## config.mk

```make
export PLATFORM = asap7
export DESIGN_NAME = seg7_scan_driver
export DESIGN_NICKNAME = d
export VERILOG_FILES = /design/src/rtl/seg7_scan_driver.sv
export SDC_FILE = /design/constraint.sdc
export NUM_CORES = 1
export LEC_CHECK = 0
export ABC_AREA = 1
export BUFFER_PORTS_ARGS = -buffer_cell BUFx2_ASAP7_75t_R
export CAP_MARGIN = 20
export CORE_ASPECT_RATIO = 1.5
export CORE_MARGIN = 1
export CORE_UTILIZATION = 41
export CORNER = TC
export DETAILED_ROUTE_END_ITERATION = 10
export SYNTH_ARGS = -nofsm -noshare
export SYNTH_HDL_FRONTEND = slang
export SYNTH_SLANG_ARGS = --single-unit
```

## constraint.sdc

```tcl
# times in ps, capacitances in fF
create_clock -name clk -period 500 [get_ports clk]
set_input_delay 100 -clock clk [delete_from_list [all_inputs] [get_ports clk]]
set_output_delay 100 -clock clk [all_outputs]
set_load 2 [all_outputs]
```

## src/rtl/seg7_scan_driver.sv

```systemverilog
// Four-digit seven-segment driver: latches a 16-bit value, optionally converts it
// to BCD by sequential double-dabble, and scans it onto active-low SEG/AN/DP pins.
module seg7_scan_driver #(
  parameter int CLK_FREQ_HZ = 100_000_000,
  parameter int REFRESH_HZ  = 1000
) (
  input  logic        clk,
  input  logic        rst,
  input  logic [15:0] data_in,
  input  logic        data_valid,
  input  logic        dec_mode,
  input  logic        blank_lz,
  input  logic [3:0]  dp_in,
  output logic        busy,
  output logic [6:0]  SEG,
  output logic [3:0]  AN,
  output logic        DP
);

  localparam int TICKS_RAW   = CLK_FREQ_HZ / REFRESH_HZ;
  localparam int DIGIT_TICKS = (TICKS_RAW < 2) ? 2 : TICKS_RAW;
  localparam int TW          = $clog2(DIGIT_TICKS);
  localparam logic [TW-1:0] TICK_LAST = TW'(DIGIT_TICKS - 1);

  localparam logic [6:0] SEG_OFF  = 7'b1111111;
  localparam logic [6:0] SEG_DASH = 7'b0111111;

  // state  | meaning
  // IDLE   | waiting for data_valid
  // CONV   | 16 double-dabble iterations
  // COMMIT | one cycle: write display registers
  typedef enum logic [1:0] {IDLE, CONV, COMMIT} state_t;

  state_t        state_q, state_d;
  logic          busy_q, busy_d;
  logic [15:0]   val_q, val_d;
  logic          dec_q, dec_d;
  logic          blz_q, blz_d;
  logic [19:0]   bcd_q, bcd_d;
  logic [3:0]    cnt_q, cnt_d;
  logic [15:0]   digit_q, digit_d;
  logic          ovf_q, ovf_d;
  logic [3:0]    mask_q, mask_d;
  logic [TW-1:0] tick_q, tick_d;
  logic [1:0]    idx_q, idx_d;
  logic [6:0]    seg_q, seg_d;
  logic [3:0]    an_q, an_d;
  logic          dp_q, dp_d;

  logic [19:0]   bcd_adj;
  logic [15:0]   commit_digits;
  logic          commit_ovf;
  logic [3:0]    commit_mask;
  logic [3:0]    cur_digit;

  function automatic logic [6:0] glyph(input logic [3:0] d);
    case (d)
      4'h0: glyph = 7'b1000000;
      4'h1: glyph = 7'b1111001;
      4'h2: glyph = 7'b0100100;
      4'h3: glyph = 7'b0110000;
      4'h4: glyph = 7'b0011001;
      4'h5: glyph = 7'b0010010;
      4'h6: glyph = 7'b0000010;
      4'h7: glyph = 7'b1111000;
      4'h8: glyph = 7'b0000000;
      4'h9: glyph = 7'b0010000;
      4'hA: glyph = 7'b0001000;
      4'hB: glyph = 7'b0000011;
      4'hC: glyph = 7'b1000110;
      4'hD: glyph = 7'b0100001;
      4'hE: glyph = 7'b0000110;
      default: glyph = 7'b0001110;
    endcase
  endfunction

  always_comb begin
    bcd_adj = bcd_q;
    for (int n = 0; n < 5; n++) begin
      if (bcd_q[4*n +: 4] >= 4'd5) bcd_adj[4*n +: 4] = bcd_q[4*n +: 4] + 4'd3;
    end
  end

  // Leading-zero mask is suppressed on overflow so the dashes stay visible.
  always_comb begin
    commit_digits  = dec_q ? bcd_q[15:0] : val_q;
    commit_ovf     = dec_q & (bcd_q[19:16] != 4'd0);
    commit_mask    = 4'b0000;
    if (blz_q && !commit_ovf) begin
      commit_mask[3] = (commit_digits[15:12] == 4'd0);
      commit_mask[2] = commit_mask[3] && (commit_digits[11:8] == 4'd0);
      commit_mask[1] = commit_mask[2] && (commit_digits[7:4] == 4'd0);
    end
  end

  always_comb begin
    state_d = state_q;
    val_d   = val_q;
    dec_d   = dec_q;
    blz_d   = blz_q;
    bcd_d   = bcd_q;
    cnt_d   = cnt_q;
    digit_d = digit_q;
    ovf_d   = ovf_q;
    mask_d  = mask_q;
    case (state_q)
      IDLE: begin
        if (data_valid) begin
          val_d   = data_in;
          dec_d   = dec_mode;
          blz_d   = blank_lz;
          bcd_d   = 20'd0;
          cnt_d   = 4'd0;
          state_d = dec_mode ? CONV : COMMIT;
        end
      end
      CONV: begin
        // val_q doubles as the shift source; hex mode never reaches this state.
        bcd_d = {bcd_adj[18:0], val_q[15]};
        val_d = {val_q[14:0], 1'b0};
        cnt_d = cnt_q + 4'd1;
        if (cnt_q == 4'd15) state_d = COMMIT;
      end
      COMMIT: begin
        digit_d = commit_digits;
        ovf_d   = commit_ovf;
        mask_d  = commit_mask;
        state_d = IDLE;
      end
      default: state_d = IDLE;
    endcase
    busy_d = (state_d != IDLE);
  end

  always_comb begin
    tick_d    = (tick_q == TICK_LAST) ? '0 : tick_q + TW'(1);
    idx_d     = (tick_q == TICK_LAST) ? idx_q + 2'd1 : idx_q;
    cur_digit = digit_q[{idx_q, 2'b00} +: 4];
    seg_d     = SEG_OFF;
    an_d      = 4'b1111;
    dp_d      = 1'b1;
    if (!mask_q[idx_q]) begin
      an_d  = ~(4'b0001 << idx_q);
      dp_d  = ~dp_in[idx_q];
      seg_d = ovf_q ? SEG_DASH : glyph(cur_digit);
    end
  end

  always_ff @(posedge clk) begin
    if (rst) begin
      state_q <= IDLE;
      busy_q  <= 1'b0;
      val_q   <= '0;
      dec_q   <= 1'b0;
      blz_q   <= 1'b0;
      bcd_q   <= '0;
      cnt_q   <= '0;
      digit_q <= '0;
      ovf_q   <= 1'b0;
      mask_q  <= '0;
      tick_q  <= '0;
      idx_q   <= '0;
      seg_q   <= SEG_OFF;
      an_q    <= 4'b1111;
      dp_q    <= 1'b1;
    end else begin
      state_q <= state_d;
      busy_q  <= busy_d;
      val_q   <= val_d;
      dec_q   <= dec_d;
      blz_q   <= blz_d;
      bcd_q   <= bcd_d;
      cnt_q   <= cnt_d;
      digit_q <= digit_d;
      ovf_q   <= ovf_d;
      mask_q  <= mask_d;
      tick_q  <= tick_d;
      idx_q   <= idx_d;
      seg_q   <= seg_d;
      an_q    <= an_d;
      dp_q    <= dp_d;
    end
  end

  assign busy = busy_q;
  assign SEG  = seg_q;
  assign AN   = an_q;
  assign DP   = dp_q;

endmodule

```

==> results of run 1 <==
[stage by stage]
| step | setup WS, ps | instance area (sq um) | std cells | utilization [%] | hold WS [ps] |
|---|---|---|---|---|---|
| after floorplan | 234 | 76.9 | 643 | - | 63.8 |
| after global placement | 139 | 81.6 | 781 | 44.5 | 65.8 |
| after detailed placement | 129 | 81.6 | 781 | 44.5 | 65.8 |
| after CTS | 132 | 83.2 | 797 | 45.4 | 55.9 |
| after global routing | 112 | 83.2 | 797 | 45.4 | 54.5 |
| final | 127 | 83.2 | 797 | 45.4 | 58.1 |
[layout by cell type, fill, tap and decap left out]
master	n
BUFx2_ASAP7_75t_R	37
OA211x2_ASAP7_75t_R	9
BUFx3_ASAP7_75t_R	5
INVx5_ASAP7_75t_R	2
AND2x2_ASAP7_75t_R	44
AND4x1_ASAP7_75t_R	5
NOR2x2_ASAP7_75t_R	5
NOR3x1_ASAP7_75t_R	2
NAND3x1_ASAP7_75t_R	12
AO32x1_ASAP7_75t_R	23
OR3x1_ASAP7_75t_R	10
BUFx6f_ASAP7_75t_R	1
NAND2x1_ASAP7_75t_R	84
DFFHQNx1_ASAP7_75t_R	96
XNOR2x2_ASAP7_75t_R	2
NOR2x1_ASAP7_75t_R	40
OR2x2_ASAP7_75t_R	2
OAI21x1_ASAP7_75t_R	30
OA21x2_ASAP7_75t_R	24
AOI22x1_ASAP7_75t_R	1
AND4x2_ASAP7_75t_R	1
AND3x1_ASAP7_75t_R	16
INVx3_ASAP7_75t_R	4
XOR2x2_ASAP7_75t_R	5
BUFx4_ASAP7_75t_R	9
AO22x1_ASAP7_75t_R	3
INVx1_ASAP7_75t_R	103
OAI22x1_ASAP7_75t_R	1
BUFx4f_ASAP7_75t_R	3
NAND2x2_ASAP7_75t_R	4
AOI21x1_ASAP7_75t_R	44
INVx2_ASAP7_75t_R	2
AO21x1_ASAP7_75t_R	46
[path summary, 6_finish.rpt]
kind,to,slack (ps),cells after the start
setup reg to reg,cnt_q[3]$_SDFFE_PP0P_,127,5
hold / removal,DP$_SDFF_PP1_,58,3
hold reg to reg,tick_q[2]$_SDFF_PP0_,65,2
setup / recovery,cnt_q[3]$_SDFFE_PP0P_,127,5
[routing by layer]
layer / routed length, microns / part of all wire [%] / GRT usage [%]
M7: 0 / 0 / 0
M6: 0 / 0 / 0
M5: 26 / 1.9 / 2.05
M4: 65 / 4.7 / 1.75
M3: 750 / 55 / 16.0
M2: 532 / 39 / 14.5
[logic make-up (layout without fill, tap and decap cells)]
logic type             Yosys count  after routing  share of synthesized area [%]
AO/OA/AOI/OAI                  181            181                           25.4
flip-flops                      96             96                           36.4
XOR/XNOR                         7              7                           1.46
AND/OR/NAND/NOR                225            225                           27.7
buffers and inverters          134            166                           9.02
[worst min-delay path, stage by stage]
cell and delay (ps):
BUFx2_ASAP7_75t_R 13, AO22x1_ASAP7_75t_R 21, OAI21x1_ASAP7_75t_R 9
[report_power, final]
| part | leakage (nW) | internal (mW) | switching (mW) |
|---|---|---|---|
| Clock | 1.84 | 0.0472 | 0.0806 |
| Combinational | 49.3 | 0.0272 | 0.0404 |
| Sequential | 21.3 | 0.237 | 0.00604 |
| Total | 72.4 | 0.311 | 0.127 |
[registers in the layout, indices dropped and copies added, names as in the netlist]
| register | flops |
|---|---|
| tick_q | 17 |
| state_q | 2 |
| busy | 1 |
| cnt_q | 4 |
| blz_q | 1 |
| AN | 4 |
| ovf_q | 1 |
| DP | 1 |
| bcd_q | 20 |
| val_q | 16 |
| SEG | 7 |
| mask_q | 3 |
| dec_q | 1 |
| digit_q | 16 |
| idx_q | 2 |
[layout make-up]
type	count	area (sq um)
Fill cell	995	100
Timing Repair Buffer	43	3.28
Inverter	107	4.80
Tap cell	122	3.56
Multi-Input combinational cell	413	42.0
Clock buffer	12	1.27
Clock inverter	4	0.321
Sequential cell	96	28.0
==> flow_summary.html, run 1 <==
<table>
<tr><th>Metric</th><th>Value</th></tr>
<tr><th colspan="2">STA</th></tr>
<tr><td>Slew at the pin closest to its max-slew limit</td><td>153 ps</td></tr>
<tr><td>Max_slew headroom</td><td>52.2%</td></tr>
<tr><td>Final min period</td><td>373 ps</td></tr>
<tr><td>Post-route clock period utilization</td><td>74.5%</td></tr>
<tr><td>Setup tns final</td><td>0 ps</td></tr>
<tr><td>Setup repair after global routing missed its margin</td><td>no</td></tr>
<tr><td>F_max</td><td>2680 MHz</td></tr>
<tr><td>Setup Viol. Count Final</td><td>0</td></tr>
<tr><td>Max-slew violation count</td><td>0</td></tr>
<tr><td>Hold Vio Cnt, Final</td><td>0</td></tr>
<tr><td>Final Skew</td><td>5.09 ps</td></tr>
<tr><th colspan="2">CTS</th></tr>
<tr><td>Clock Root Buffer</td><td>BUFx4_ASAP7_75t_R</td></tr>
<tr><td>Cells resized by post-CTS repair</td><td>0</td></tr>
<tr><td>CTS tree</td><td>built</td></tr>
<tr><td>Clock buffers created by TritonCTS</td><td>9</td></tr>
<tr><td>Hold buffer count at CTS</td><td>0</td></tr>
<tr><td>CTS sink cnt</td><td>96</td></tr>
<tr><td>Later-pin clock latency in the skew report</td><td>67 ps</td></tr>
<tr><td>Max H-tree Level</td><td>3</td></tr>
<tr><td>Post-CTS setup repair buffer count</td><td>0</td></tr>
<tr><td>Reg clk slew, reported paths</td><td>29 ps</td></tr>
<tr><td>Maximum buffer depth of the clock tree</td><td>2</td></tr>
<tr><th colspan="2">Die</th></tr>
<tr><td>Die footprint</td><td>247 sq um</td></tr>
<tr><td>Vert. Die Dim</td><td>18.8 microns</td></tr>
<tr><td>Placeable core region</td><td>183 sq um</td></tr>
<tr><td>Effective utilization at floorplan</td><td>42.0%</td></tr>
<tr><td>Horizontal die dimension</td><td>13.2 microns</td></tr>
<tr><td>Number of ports placed on the die boundary</td><td>38</td></tr>
<tr><td>Num rows</td><td>61</td></tr>
<tr><th colspan="2">Critical path</th></tr>
<tr><td>Cell type of the slowest stage on the worst timing path</td><td>DFFHQNx1_ASAP7_75t_R</td></tr>
<tr><td>Maximum fanout count along the critical path</td><td>20</td></tr>
<tr><td>Origin of the critical flop-to-flop path</td><td>state_q[1]$_SDFF_PP0_</td></tr>
<tr><td>Worst endpoint data arrival time</td><td>429 ps</td></tr>
<tr><td>Cell mode on critical path</td><td>INVx1_ASAP7_75t_R</td></tr>
<tr><td>Buffering stage count on the worst path with inverters included</td><td>2</td></tr>
<tr><td>Cell family contributing the most delay on the critical path</td><td>simple AND/OR/NAND/NOR gates</td></tr>
<tr><td>Startpoint type of the worst setup path</td><td>register</td></tr>
<tr><td>CP Capture Type</td><td>register</td></tr>
<tr><td>CP peak stage delay</td><td>103 ps</td></tr>
<tr><td>Critical path data required time</td><td>556 ps</td></tr>
<tr><td>Origin of the worst setup path</td><td>state_q[1]$_SDFF_PP0_</td></tr>
<tr><td>Worst Path Class, Setup</td><td>register to register</td></tr>
<tr><td>Cells along the critical path</td><td>INVx1, NOR2x1, INVx1, OR3x1, AND4x1</td></tr>
<tr><th colspan="2">Routing</th></tr>
<tr><td>Detailed Routing Iterations Pass 1</td><td>3</td></tr>
<tr><td>Initial drt markers</td><td>123</td></tr>
<tr><td>Routed wire length</td><td>1370 microns</td></tr>
<tr><td>Via count normalized by instance count</td><td>6.26</td></tr>
<tr><td>Via total after detailed routing</td><td>4,990</td></tr>
<tr><td>Per-cell routed wire length</td><td>1.72 microns</td></tr>
<tr><td>Routed Antenna Nets</td><td>0</td></tr>
<tr><td># DRC</td><td>0</td></tr>
<tr><th colspan="2">Power and ir drop</th></tr>
<tr><td>Leakage power of the design</td><td>72.4 nW</td></tr>
<tr><td>Power Total</td><td>0.438 mW</td></tr>
<tr><td>Maximum resistive drop on vdd</td><td>2.14 mV</td></tr>
<tr><td>Power per unit of standard cell area</td><td>5270 nW/um^2</td></tr>
<tr><th colspan="2">Yosys</th></tr>
<tr><td>Post-synthesis instance area</td><td>76.9 sq um</td></tr>
<tr><td>Most numerous cell in the Yosys netlist</td><td>INVx1_ASAP7_75t_R</td></tr>
<tr><td>Post-synth top area share</td><td>36.4%</td></tr>
<tr><td>Async SR Flop Fraction</td><td>0%</td></tr>
<tr><td>Yosys top cell by area</td><td>DFFHQNx1_ASAP7_75t_R</td></tr>
<tr><td>Cell types occupying the most area after synthesis</td><td>DFFHQNx1_ASAP7_75t_R 36%, NAND2x1_ASAP7_75t_R 9.6%, AOI21x1_ASAP7_75t_R 6.7%</td></tr>
<tr><td>Syn Area/Cell</td><td>0.120 sq um</td></tr>
<tr><td>Number of nets in the synthesized netlist</td><td>668</td></tr>
<tr><td>Seq cells post-synth</td><td>96</td></tr>
<tr><td>Leading post-synthesis cells by instance count</td><td>103 x INVx1_ASAP7_75t_R, 96 x DFFHQNx1_ASAP7_75t_R, 84 x NAND2x1_ASAP7_75t_R, 46 x AO21x1_ASAP7_75t_R</td></tr>
<tr><td>Top_reg_cell synth</td><td>DFFHQNx1_ASAP7_75t_R</td></tr>
<tr><td>Yosys warning total</td><td>1</td></tr>
<tr><td>Synth Instances</td><td>643</td></tr>
<tr><td>Distinct cell type count of the synthesized netlist</td><td>31</td></tr>
<tr><td>Sequential share of the synthesized area</td><td>36.4%</td></tr>
<tr><th colspan="2">Global routing</th></tr>
<tr><td>Overall routing resource usage</td><td>7.09%</td></tr>
<tr><td>Number of global-route vias before repair</td><td>4,930</td></tr>
<tr><td>Remaining Overflow, GRT</td><td>0</td></tr>
<tr><td>Wire length of the first global-routing pass</td><td>2270 microns</td></tr>
<tr><td>Pin count of the biggest net entering global routing</td><td>39</td></tr>
<tr><th colspan="2">Placed design</th></tr>
<tr><td>Routability cong.</td><td>0.513</td></tr>
<tr><td>Half-perimeter wire length after placement</td><td>1050 microns</td></tr>
<tr><td>Port buffer count</td><td>37</td></tr>
<tr><th colspan="2">Finish</th></tr>
<tr><td>Number of diodes added for antenna fixing</td><td>0</td></tr>
<tr><td>P&amp;R area growth vs syn</td><td>8.17%</td></tr>
<tr><td>Fraction of layout instances using a drive strength above 1</td><td>23.6%</td></tr>
<tr><td>Final #Nets</td><td>695</td></tr>
<tr><th colspan="2">Run</th></tr>
<tr><td>Number of max-cap violations</td><td>0</td></tr>
<tr><th colspan="2">Outcome</th></tr>
<tr><td>Result of the run</td><td>finished, final reports clean</td></tr>
<tr><th colspan="2">Hold path</th></tr>
<tr><td>Type of the worst min-delay path</td><td>primary input to register</td></tr>
<tr><td>HP Start</td><td>dp_in[2]</td></tr>
</table>
(Power assumes the default switching activity.)
==> run 2: changes to the inputs <==
--- a/config.mk
+++ b/config.mk
@@ -5,7 +5,7 @@
 export SDC_FILE = /design/constraint.sdc
 export NUM_CORES = 1
 export LEC_CHECK = 0
-export ABC_AREA = 1
+export ABC_AREA = 0
 export BUFFER_PORTS_ARGS = -buffer_cell BUFx2_ASAP7_75t_R
 export CAP_MARGIN = 20
 export CORE_ASPECT_RATIO = 1.5
==> constraint.sdc (replaced) <==
# times in ps, capacitances in fF
create_clock -name clk -period 336 [get_ports clk]
set_input_delay 67.2 -clock clk [delete_from_list [all_inputs] [get_ports clk]]
set_output_delay 67.2 -clock clk [all_outputs]
set_load 2 [all_outputs]
==> flow_summary.html, run 2 <==
<table>
<tr><th>Metric</th><th>Value</th></tr>
<tr><th colspan="2">Finish</th></tr>
<tr><td>Flip-flop count of the largest register after layout</td><td>20 (unchanged)</td></tr>
<tr><td>Sequential cell area in the final layout</td><td>28.0 sq um (unchanged)</td></tr>
<tr><td>P&amp;R area growth vs syn</td><td>8.08% (was 8.17%)</td></tr>
<tr><td>Number of diodes added for antenna fixing</td><td>0 (unchanged)</td></tr>
<tr><td>Register name with the most flops</td><td>bcd_q (unchanged)</td></tr>
<tr><td>Fraction of layout instances using a drive strength above 1</td><td>34.9% (was 23.6%)</td></tr>
<tr><td>Final #Nets</td><td>605 (was 695)</td></tr>
<tr><td>Area taken by multi-input logic gates</td><td>39.9 sq um (was 42.0 sq um)</td></tr>
<tr><td>Filler cells</td><td>897 (was 995)</td></tr>
<tr><td>Final Non-Filler Cells</td><td>704 (was 797)</td></tr>
<tr><td>Most frequent cells in the layout</td><td>96 x DFFHQNx1_ASAP7_75t_R, 49 x INVx1_ASAP7_75t_R, 37 x BUFx2_ASAP7_75t_R (was 103 x INVx1_ASAP7_75t_R, 96 x DFFHQNx1_ASAP7_75t_R, 84 x NAND2x1_ASAP7_75t_R)</td></tr>
<tr><td>Biggest registers after layout</td><td>bcd_q x20, tick_q x17 (unchanged)</td></tr>
<tr><td>Commonest non-fill, non-tap cell in the layout</td><td>DFFHQNx1_ASAP7_75t_R (was INVx1_ASAP7_75t_R)</td></tr>
<tr><th colspan="2">STA</th></tr>
<tr><td>Final Skew</td><td>4.15 ps (was 5.09 ps)</td></tr>
<tr><td>Setup tns final</td><td>0 ps (unchanged)</td></tr>
<tr><td>Hold Vio Cnt, Final</td><td>0 (unchanged)</td></tr>
<tr><td>Post-route clock period utilization</td><td>93.1% (was 74.5%)</td></tr>
<tr><td>Final min period</td><td>313 ps (was 373 ps)</td></tr>
<tr><td>Final worst slack</td><td>23.2 ps (was 127 ps)</td></tr>
<tr><td>Setup Viol. Count Final</td><td>0 (unchanged)</td></tr>
<tr><td>Setup repair after global routing missed its margin</td><td>no (unchanged)</td></tr>
<tr><td>F_max</td><td>3200 MHz (was 2680 MHz)</td></tr>
<tr><td>Slew at the pin closest to its max-slew limit</td><td>102 ps (was 153 ps)</td></tr>
<tr><td>Max-slew violation count</td><td>0 (unchanged)</td></tr>
<tr><td>Max_slew headroom</td><td>68.2% (was 52.2%)</td></tr>
<tr><th colspan="2">Placed design</th></tr>
<tr><td>Routability cong.</td><td>0.505 (was 0.513)</td></tr>
<tr><td>Port buffer count</td><td>37 (unchanged)</td></tr>
<tr><td>DP Cell Count</td><td>689 (was 781)</td></tr>
<tr><td>Half-perimeter wire length after placement</td><td>955 microns (was 1050 microns)</td></tr>
<tr><td>Post-place setup slack</td><td>25.6 ps (was 129 ps)</td></tr>
<tr><th colspan="2">Power and ir drop</th></tr>
<tr><td>Leakage power of the design</td><td>70.5 nW (was 72.4 nW)</td></tr>
<tr><td>Power per unit of standard cell area</td><td>8220 nW/um^2 (was 5270 nW/um^2)</td></tr>
<tr><td>Maximum resistive drop on vdd</td><td>3.27 mV (was 2.14 mV)</td></tr>
<tr><th colspan="2">CTS</th></tr>
<tr><td>CTS tree</td><td>built (unchanged)</td></tr>
<tr><td>CTS sink cnt</td><td>96 (unchanged)</td></tr>
<tr><td>Later-pin clock latency in the skew report</td><td>66 ps (was 67 ps)</td></tr>
<tr><td>Post-CTS setup repair buffer count</td><td>0 (unchanged)</td></tr>
<tr><td>Hold buffer count at CTS</td><td>0 (unchanged)</td></tr>
<tr><td>Clock buffers created by TritonCTS</td><td>9 (unchanged)</td></tr>
<tr><td>Max H-tree Level</td><td>3 (unchanged)</td></tr>
<tr><td>Maximum buffer depth of the clock tree</td><td>2 (unchanged)</td></tr>
<tr><td>Cells resized by post-CTS repair</td><td>0 (unchanged)</td></tr>
<tr><td>Reg clk slew, reported paths</td><td>28 ps (was 29 ps)</td></tr>
<tr><td>Clock Root Buffer</td><td>BUFx4_ASAP7_75t_R (unchanged)</td></tr>
<tr><th colspan="2">Yosys</th></tr>
<tr><td>Seq cells post-synth</td><td>96 (unchanged)</td></tr>
<tr><td>Yosys top cell by area</td><td>DFFHQNx1_ASAP7_75t_R (unchanged)</td></tr>
<tr><td>Post-synthesis instance area</td><td>73.4 sq um (was 76.9 sq um)</td></tr>
<tr><td>Yosys warning total</td><td>1 (unchanged)</td></tr>
<tr><td>Post-synthesis simple-gate area fraction</td><td>24.0% (was 27.7%)</td></tr>
<tr><td>Synth Instances</td><td>562 (was 643)</td></tr>
<tr><td>Distinct cell type count of the synthesized netlist</td><td>37 (was 31)</td></tr>
<tr><td>Async SR Flop Fraction</td><td>0% (unchanged)</td></tr>
<tr><td>Top_reg_cell synth</td><td>DFFHQNx1_ASAP7_75t_R (unchanged)</td></tr>
<tr><td>Adder-cell area share of the yosys netlist</td><td>0.179% (was 0%)</td></tr>
<tr><td>Sequential share of the synthesized area</td><td>38.1% (was 36.4%)</td></tr>
<tr><td>Leading post-synthesis cells by instance count</td><td>96 x DFFHQNx1_ASAP7_75t_R, 49 x INVx1_ASAP7_75t_R, 41 x BUFx2_ASAP7_75t_R (was 103 x INVx1_ASAP7_75t_R, 96 x DFFHQNx1_ASAP7_75t_R, 84 x NAND2x1_ASAP7_75t_R, 46 x AO21x1_ASAP7_75t_R)</td></tr>
<tr><td>Share of the synthesized area in compound gates (AO/OA/AOI/OAI)</td><td>28.4% (was 25.4%)</td></tr>
<tr><td>Cell types occupying the most area after synthesis</td><td>DFFHQNx1_ASAP7_75t_R 38%, OA21x2_ASAP7_75t_R 4.9%, OA211x2_ASAP7_75t_R 4.4% (was DFFHQNx1_ASAP7_75t_R 36%, NAND2x1_ASAP7_75t_R 9.6%, AOI21x1_ASAP7_75t_R 6.7%)</td></tr>
<tr><td>Most numerous cell in the Yosys netlist</td><td>DFFHQNx1_ASAP7_75t_R (was INVx1_ASAP7_75t_R)</td></tr>
<tr><td>Syn Area/Cell</td><td>0.131 sq um (was 0.120 sq um)</td></tr>
<tr><td>Post-synth top area share</td><td>38.1% (was 36.4%)</td></tr>
<tr><td>Xor/xnor cell area share of the yosys netlist</td><td>1.77% (was 1.46%)</td></tr>
<tr><td>Dominant combinational cell family by area after synthesis</td><td>compound AO/OA/AOI/OAI gates (was simple AND/OR/NAND/NOR gates)</td></tr>
<tr><td>Number of nets in the synthesized netlist</td><td>587 (was 668)</td></tr>
<tr><th colspan="2">Critical path</th></tr>
<tr><td>Number of cell instances on the worst register-to-register path</td><td>5 (unchanged)</td></tr>
<tr><td>CP peak stage delay</td><td>69 ps (was 103 ps)</td></tr>
<tr><td>CP Capture Type</td><td>register (unchanged)</td></tr>
<tr><td>Cell family contributing the most delay on the critical path</td><td>simple AND/OR/NAND/NOR gates (unchanged)</td></tr>
<tr><td>Critical path data required time</td><td>401 ps (was 556 ps)</td></tr>
<tr><td>End of the worst register-to-register path</td><td>tick_q[14]$_SDFF_PP0_ (was cnt_q[3]$_SDFFE_PP0P_)</td></tr>
<tr><td>Worst Path Class, Setup</td><td>register to register (unchanged)</td></tr>
<tr><td>Cell type of the slowest stage on the worst timing path</td><td>OR5x2_ASAP7_75t_R (was DFFHQNx1_ASAP7_75t_R)</td></tr>
<tr><td>Worst endpoint data arrival time</td><td>378 ps (was 429 ps)</td></tr>
<tr><td>Register-to-Register Setup Slack</td><td>23 ps (was 127 ps)</td></tr>
<tr><td>Startpoint type of the worst setup path</td><td>register (unchanged)</td></tr>
<tr><td>Maximum fanout count along the critical path</td><td>14 (was 20)</td></tr>
<tr><td>Buffering stage count on the worst path with inverters included</td><td>1 (was 2)</td></tr>
<tr><td>Origin of the critical flop-to-flop path</td><td>tick_q[1]$_SDFF_PP0_ (was state_q[1]$_SDFF_PP0_)</td></tr>
<tr><td>Cells along the critical path</td><td>OR5x2, INVx1, AND4x1, NOR2x1, OA211x2 (was INVx1, NOR2x1, INVx1, OR3x1, AND4x1)</td></tr>
<tr><th colspan="2">Die</th></tr>
<tr><td>Effective utilization at floorplan</td><td>41.8% (was 42.0%)</td></tr>
<tr><td>Die footprint</td><td>238 sq um (was 247 sq um)</td></tr>
<tr><td>Number of ports placed on the die boundary</td><td>38 (unchanged)</td></tr>
<tr><td>Vert. Die Dim</td><td>18.4 microns (was 18.8 microns)</td></tr>
<tr><td>Placeable core region</td><td>176 sq um (was 183 sq um)</td></tr>
<tr><td>Num rows</td><td>60 (was 61)</td></tr>
<tr><td>Horizontal die dimension</td><td>12.9 microns (was 13.2 microns)</td></tr>
<tr><th colspan="2">Routing</th></tr>
<tr><td>M2 Routed Length</td><td>517 microns (was 532 microns)</td></tr>
<tr><td>Via count normalized by instance count</td><td>6.92 (was 6.26)</td></tr>
<tr><td>Routed wire length</td><td>1330 microns (was 1370 microns)</td></tr>
<tr><td>Routed Antenna Nets</td><td>0 (unchanged)</td></tr>
<tr><td>Initial drt markers</td><td>125 (was 123)</td></tr>
<tr><td>M4 wire len</td><td>73 microns (was 65 microns)</td></tr>
<tr><td># DRC</td><td>0 (unchanged)</td></tr>
<tr><td>Sum of M3 wire segment lengths after detailed routing</td><td>698 microns (was 750 microns)</td></tr>
<tr><td>Per-cell routed wire length</td><td>1.88 microns (was 1.72 microns)</td></tr>
<tr><td>Detailed Routing Iterations Pass 1</td><td>3 (unchanged)</td></tr>
<tr><td>Via total after detailed routing</td><td>4,873 (was 4,990)</td></tr>
<tr><th colspan="2">Hold path</th></tr>
<tr><td>HP Start</td><td>data_in[0] (was dp_in[2])</td></tr>
<tr><td>Hold Path Cell Cnt</td><td>3 (unchanged)</td></tr>
<tr><td>Type of the worst min-delay path</td><td>primary input to register (unchanged)</td></tr>
<tr><td>Worst hold endpoint</td><td>val_q[0]$_SDFFE_PP0P_ (was DP$_SDFF_PP1_)</td></tr>
<tr><th colspan="2">Outcome</th></tr>
<tr><td>Result of the run</td><td>finished, final reports clean (unchanged)</td></tr>
<tr><th colspan="2">Global routing</th></tr>
<tr><td>Remaining Overflow, GRT</td><td>0 (unchanged)</td></tr>
<tr><td>Wire length of the first global-routing pass</td><td>2160 microns (was 2270 microns)</td></tr>
<tr><td>Number of global-route vias before repair</td><td>4,721 (was 4,930)</td></tr>
<tr><td>Overall routing resource usage</td><td>6.88% (was 7.09%)</td></tr>
<tr><td>Pin count of the biggest net entering global routing</td><td>37 (was 39)</td></tr>
<tr><th colspan="2">Run</th></tr>
<tr><td>Number of max-cap violations</td><td>0 (unchanged)</td></tr>
</table>
-- run 2: cell type report --
cell class	count	area share, %
sequential	96	35.3
inverter	50	2.77
tap	120	4.41
multi-input combinational	372	50.3
clock buffer	11	1.67
clock inverter	4	0.404
timing repair buffer	51	5.16
-- run 2: worst max path at each step --
| stage | start | to | cells after the start |
|---|---|---|---|
| final | tick_q[1]$_SDFF_PP0_ | tick_q[14]$_SDFF_PP0_ | 5 |
| after global routing | tick_q[1]$_SDFF_PP0_ | tick_q[14]$_SDFF_PP0_ | 5 |
| after CTS | tick_q[1]$_SDFF_PP0_ | tick_q[14]$_SDFF_PP0_ | 5 |
| after detailed placement | tick_q[1]$_SDFF_PP0_ | tick_q[14]$_SDFF_PP0_ | 5 |
| after global placement | tick_q[1]$_SDFF_PP0_ | tick_q[14]$_SDFF_PP0_ | 5 |
| after floorplan | tick_q[0]$_SDFF_PP0_ | tick_q[14]$_SDFF_PP0_ | 6 |
-- run 2: cells by family after synthesis --
logic type,Yosys count
buffers and inverters,94
xor gates and xnor gates,8
DFF,96
and+or+nand+nor,193
adders and majority gates,1
AOI/OAI and AO/OA,170
-- run 2: layer usage --
metal / up-vias / part of all wire (%) / GRT usage, %
M1: 2005 / - / -
M2: 2658 / 39 / 14.7
M3: 181 / 53 / 14.7
M4: 29 / 5.5 / 1.51
M5: 0 / 2.7 / 2.41
M6: 0 / 0 / 0
M7: - / 0 / 0
-- run 2: power by group --
part           leakage (nW)  switching [mW]  internal [mW]
clock network          2.05           0.116         0.0789
logic                  47.2          0.0503         0.0431
registers              21.2          0.0115          0.353
-- run 2: through the flow --
| stage | total power [mW] | util, % | hold slack, ps | cell area [sq um] |
|---|---|---|---|---|
| final | 0.652 | 45.1 | 23.6 | 79.4 |
| after global routing | 0.672 | 45.1 | 17.3 | 79.4 |
| after CTS | 0.657 | 45.1 | 20.3 | 79.4 |
| after detailed placement | 0.473 | 44.2 | 57.0 | 77.7 |
| after global placement | 0.472 | 44.2 | 56.9 | 77.7 |
| after floorplan | 0.454 | - | 55.0 | 73.4 |
-- run 2: tightest hold or removal path, cell delays in order --
cell	delay [ps]
BUFx2_ASAP7_75t_R	16
NAND2x1_ASAP7_75t_R	12
AOI21x1_ASAP7_75t_R	10
==> run 3: changes to the inputs <==
--- a/config.mk
+++ b/config.mk
@@ -9,10 +9,11 @@
 export BUFFER_PORTS_ARGS = -buffer_cell BUFx2_ASAP7_75t_R
 export CAP_MARGIN = 20
 export CORE_ASPECT_RATIO = 1.5
-export CORE_MARGIN = 1
+export CORE_MARGIN = 2
 export CORE_UTILIZATION = 41
 export CORNER = TC
 export DETAILED_ROUTE_END_ITERATION = 10
+export GPL_TIMING_DRIVEN = 0
 export SYNTH_ARGS = -nofsm -noshare
 export SYNTH_HDL_FRONTEND = slang
 export SYNTH_SLANG_ARGS = --single-unit
==> flow_summary.html, run 3 (synthesis results as in run 2) <==
<table>
<tr><th>Metric</th><th>Value</th></tr>
<tr><th colspan="2">CTS</th></tr>
<tr><td>CTS sink cnt</td><td>96 (unchanged)</td></tr>
<tr><td>Post-CTS setup repair buffer count</td><td>0 (unchanged)</td></tr>
<tr><td>Cells resized by post-CTS repair</td><td>0 (unchanged)</td></tr>
<tr><td>Reg clk slew, reported paths</td><td>33 ps (was 28 ps)</td></tr>
<tr><td>Max H-tree Level</td><td>3 (unchanged)</td></tr>
<tr><td>Clock buffers created by TritonCTS</td><td>9 (unchanged)</td></tr>
<tr><td>CTS tree</td><td>built (unchanged)</td></tr>
<tr><td>Clock Root Buffer</td><td>BUFx4_ASAP7_75t_R (unchanged)</td></tr>
<tr><td>Later-pin clock latency in the skew report</td><td>69 ps (was 66 ps)</td></tr>
<tr><td>Maximum buffer depth of the clock tree</td><td>2 (unchanged)</td></tr>
<tr><td>Hold buffer count at CTS</td><td>0 (unchanged)</td></tr>
<tr><th colspan="2">STA</th></tr>
<tr><td>Slew at the pin closest to its max-slew limit</td><td>76.7 ps (was 102 ps)</td></tr>
<tr><td>Setup tns final</td><td>0 ps (unchanged)</td></tr>
<tr><td>Hold Vio Cnt, Final</td><td>0 (unchanged)</td></tr>
<tr><td>F_max</td><td>3310 MHz (was 3200 MHz)</td></tr>
<tr><td>Max-slew violation count</td><td>0 (unchanged)</td></tr>
<tr><td>Max_slew headroom</td><td>76.0% (was 68.2%)</td></tr>
<tr><td>Post-route clock period utilization</td><td>89.9% (was 93.1%)</td></tr>
<tr><td>Final min period</td><td>302 ps (was 313 ps)</td></tr>
<tr><td>Setup Viol. Count Final</td><td>0 (unchanged)</td></tr>
<tr><td>Setup repair after global routing missed its margin</td><td>no (unchanged)</td></tr>
<tr><td>Final Skew</td><td>5.93 ps (was 4.15 ps)</td></tr>
<tr><th colspan="2">Routing</th></tr>
<tr><td># DRC</td><td>0 (unchanged)</td></tr>
<tr><td>Via count normalized by instance count</td><td>6.81 (was 6.92)</td></tr>
<tr><td>Via total after detailed routing</td><td>4,997 (was 4,873)</td></tr>
<tr><td>Sum of M3 wire segment lengths after detailed routing</td><td>793 microns (was 698 microns)</td></tr>
<tr><td>Initial drt markers</td><td>127 (was 125)</td></tr>
<tr><td>Routed Antenna Nets</td><td>0 (unchanged)</td></tr>
<tr><td>Detailed Routing Iterations Pass 1</td><td>4 (was 3)</td></tr>
<tr><td>Routed wire length</td><td>1480 microns (was 1330 microns)</td></tr>
<tr><td>M2 Routed Length</td><td>563 microns (was 517 microns)</td></tr>
<tr><td>Per-cell routed wire length</td><td>2.01 microns (was 1.88 microns)</td></tr>
<tr><td>M4 wire len</td><td>80 microns (was 73 microns)</td></tr>
<tr><th colspan="2">Die</th></tr>
<tr><td>Horizontal die dimension</td><td>14.9 microns (was 12.9 microns)</td></tr>
<tr><td>Vert. Die Dim</td><td>20.4 microns (was 18.4 microns)</td></tr>
<tr><td>Die footprint</td><td>304 sq um (was 238 sq um)</td></tr>
<tr><td>Placeable core region</td><td>176 sq um (unchanged)</td></tr>
<tr><td>Number of ports placed on the die boundary</td><td>38 (unchanged)</td></tr>
<tr><td>Effective utilization at floorplan</td><td>41.8% (unchanged)</td></tr>
<tr><td>Num rows</td><td>60 (unchanged)</td></tr>
<tr><th colspan="2">Placed design</th></tr>
<tr><td>Half-perimeter wire length after placement</td><td>1140 microns (was 955 microns)</td></tr>
<tr><td>Routability cong.</td><td>0.544 (was 0.505)</td></tr>
<tr><td>Port buffer count</td><td>36 (was 37)</td></tr>
<tr><th colspan="2">Global routing</th></tr>
<tr><td>Pin count of the biggest net entering global routing</td><td>19 (was 37)</td></tr>
<tr><td>Overall routing resource usage</td><td>5.84% (was 6.88%)</td></tr>
<tr><td>Number of global-route vias before repair</td><td>4,778 (was 4,721)</td></tr>
<tr><td>Wire length of the first global-routing pass</td><td>2320 microns (was 2160 microns)</td></tr>
<tr><td>Remaining Overflow, GRT</td><td>0 (unchanged)</td></tr>
<tr><th colspan="2">Finish</th></tr>
<tr><td>Final #Nets</td><td>634 (was 605)</td></tr>
<tr><td>Flip-flop count of the largest register after layout</td><td>20 (unchanged)</td></tr>
<tr><td>Number of diodes added for antenna fixing</td><td>0 (unchanged)</td></tr>
<tr><td>Fraction of layout instances using a drive strength above 1</td><td>38.1% (was 34.9%)</td></tr>
<tr><td>Biggest registers after layout</td><td>bcd_q x20, tick_q x17 (unchanged)</td></tr>
<tr><td>Register name with the most flops</td><td>bcd_q (unchanged)</td></tr>
<tr><td>Commonest non-fill, non-tap cell in the layout</td><td>DFFHQNx1_ASAP7_75t_R (unchanged)</td></tr>
<tr><td>P&amp;R area growth vs syn</td><td>11.9% (was 8.08%)</td></tr>
<tr><td>Most frequent cells in the layout</td><td>96 x DFFHQNx1_ASAP7_75t_R, 77 x BUFx2_ASAP7_75t_R, 49 x INVx1_ASAP7_75t_R (was 96 x DFFHQNx1_ASAP7_75t_R, 49 x INVx1_ASAP7_75t_R, 37 x BUFx2_ASAP7_75t_R)</td></tr>
<tr><th colspan="2">Outcome</th></tr>
<tr><td>Result of the run</td><td>finished, final reports clean (unchanged)</td></tr>
<tr><th colspan="2">Critical path</th></tr>
<tr><td>Worst Path Class, Setup</td><td>register to register (unchanged)</td></tr>
<tr><td>Worst endpoint data arrival time</td><td>363 ps (was 378 ps)</td></tr>
<tr><td>Maximum fanout count along the critical path</td><td>8 (was 14)</td></tr>
<tr><td>Startpoint type of the worst setup path</td><td>register (unchanged)</td></tr>
<tr><td>Critical path data required time</td><td>397 ps (was 401 ps)</td></tr>
<tr><td>CP Capture Type</td><td>register (unchanged)</td></tr>
<tr><th colspan="2">Power and ir drop</th></tr>
<tr><td>Net switching power</td><td>0.199 mW (was 0.178 mW)</td></tr>
<tr><td>Power per unit of standard cell area</td><td>8700 nW/um^2 (was 8220 nW/um^2)</td></tr>
<tr><td>Relative contribution of the clock network to total power</td><td>35.5% (was 29.9%)</td></tr>
<tr><td>Maximum resistive drop on vdd</td><td>4.20 mV (was 3.27 mV)</td></tr>
<tr><td>Power Internal</td><td>0.516 mW (was 0.475 mW)</td></tr>
<tr><td>Proportion of power drawn by combinational gates</td><td>13.6% (was 14.3%)</td></tr>
<tr><td>Power Total</td><td>0.714 mW (was 0.652 mW)</td></tr>
<tr><td>Sw Ratio</td><td>27.8% (was 27.2%)</td></tr>
<tr><td>Leakage power of the design</td><td>74.3 nW (was 70.5 nW)</td></tr>
<tr><td>Part of the power in registers</td><td>50.9% (was 55.8%)</td></tr>
<tr><th colspan="2">Hold path</th></tr>
<tr><td>Type of the worst min-delay path</td><td>primary input to register (unchanged)</td></tr>
<tr><th colspan="2">Run</th></tr>
<tr><td>Number of max-cap violations</td><td>0 (unchanged)</td></tr>
</table>
==> run 3: cell type report <==
class / instances / area, sq um
multi-input cells: 372 / 39.9
flip-flops and latches: 96 / 28.0
inverters: 50 / 2.20
well taps: 120 / 3.50
clock inverters: 5 / 0.816
plain buffers: 44 / 3.31
clock buffers: 11 / 1.79
repair buffers: 36 / 2.62
fillers: 905 / 93.7
==> run 3: per-stage QoR <==
stage	setup WS [ps]	utilization [%]	hold slack, ps	std cells	instance area, sq um
after global placement	34.3	45.2	57.0	718	79.5
after floorplan	43.7	-	55.0	562	73.4
after global routing	27.0	46.7	16.8	734	82.2
after CTS	35.0	46.7	19.7	734	82.2
final	34.1	46.7	20.9	734	82.2
after detailed placement	31.7	45.2	57.1	718	79.5
==> run 3: final timing paths <==
check	startpoint	endpoint	slack, ps	cells past startpoint
min reg2reg	digit_q[8]$_SDFFE_PP0P_	digit_q[8]$_SDFFE_PP0P_	56	1
max reg2reg	tick_q[0]$_SDFF_PP0_	tick_q[14]$_SDFF_PP0_	34	6
min	dec_mode	dec_q$_SDFFE_PP0P_	21	2
max	tick_q[0]$_SDFF_PP0_	tick_q[14]$_SDFF_PP0_	34	6
==> run 3: power by group through the flow <==
| stage | registers (mW) | clock network [mW] | logic, mW |
|---|---|---|---|
| 5_1_grt | 0.364 | 0.267 | 0.102 |
| 3_5_place_dp | 0.378 | 0 | 0.0976 |
| 4_1_cts | 0.364 | 0.257 | 0.0979 |
| 2_1_floorplan | 0.376 | 0 | 0.0775 |
| 3_3_place_gp | 0.378 | 0 | 0.0973 |
| 6_report | 0.364 | 0.254 | 0.0971 |
==> run 3: routing by layer <==
metal	vias up	global-route usage [%]	share of wire (%)
M6	0	0	0
M3	193	13.1	54
M7	-	0	0
M4	28	1.48	5.4
M1	2064	-	-
M2	2712	11.8	38
M5	0	1.68	2.5
==> run 3: worst max-delay path, cell delays in order, from the launching register on <==
cell,delay [ps]
DFFHQNx1_ASAP7_75t_R,72
OR5x2_ASAP7_75t_R,67
OR4x1_ASAP7_75t_R,45
BUFx6f_ASAP7_75t_R,23
OR4x1_ASAP7_75t_R,44
NAND2x1_ASAP7_75t_R,13
OA211x2_ASAP7_75t_R,28
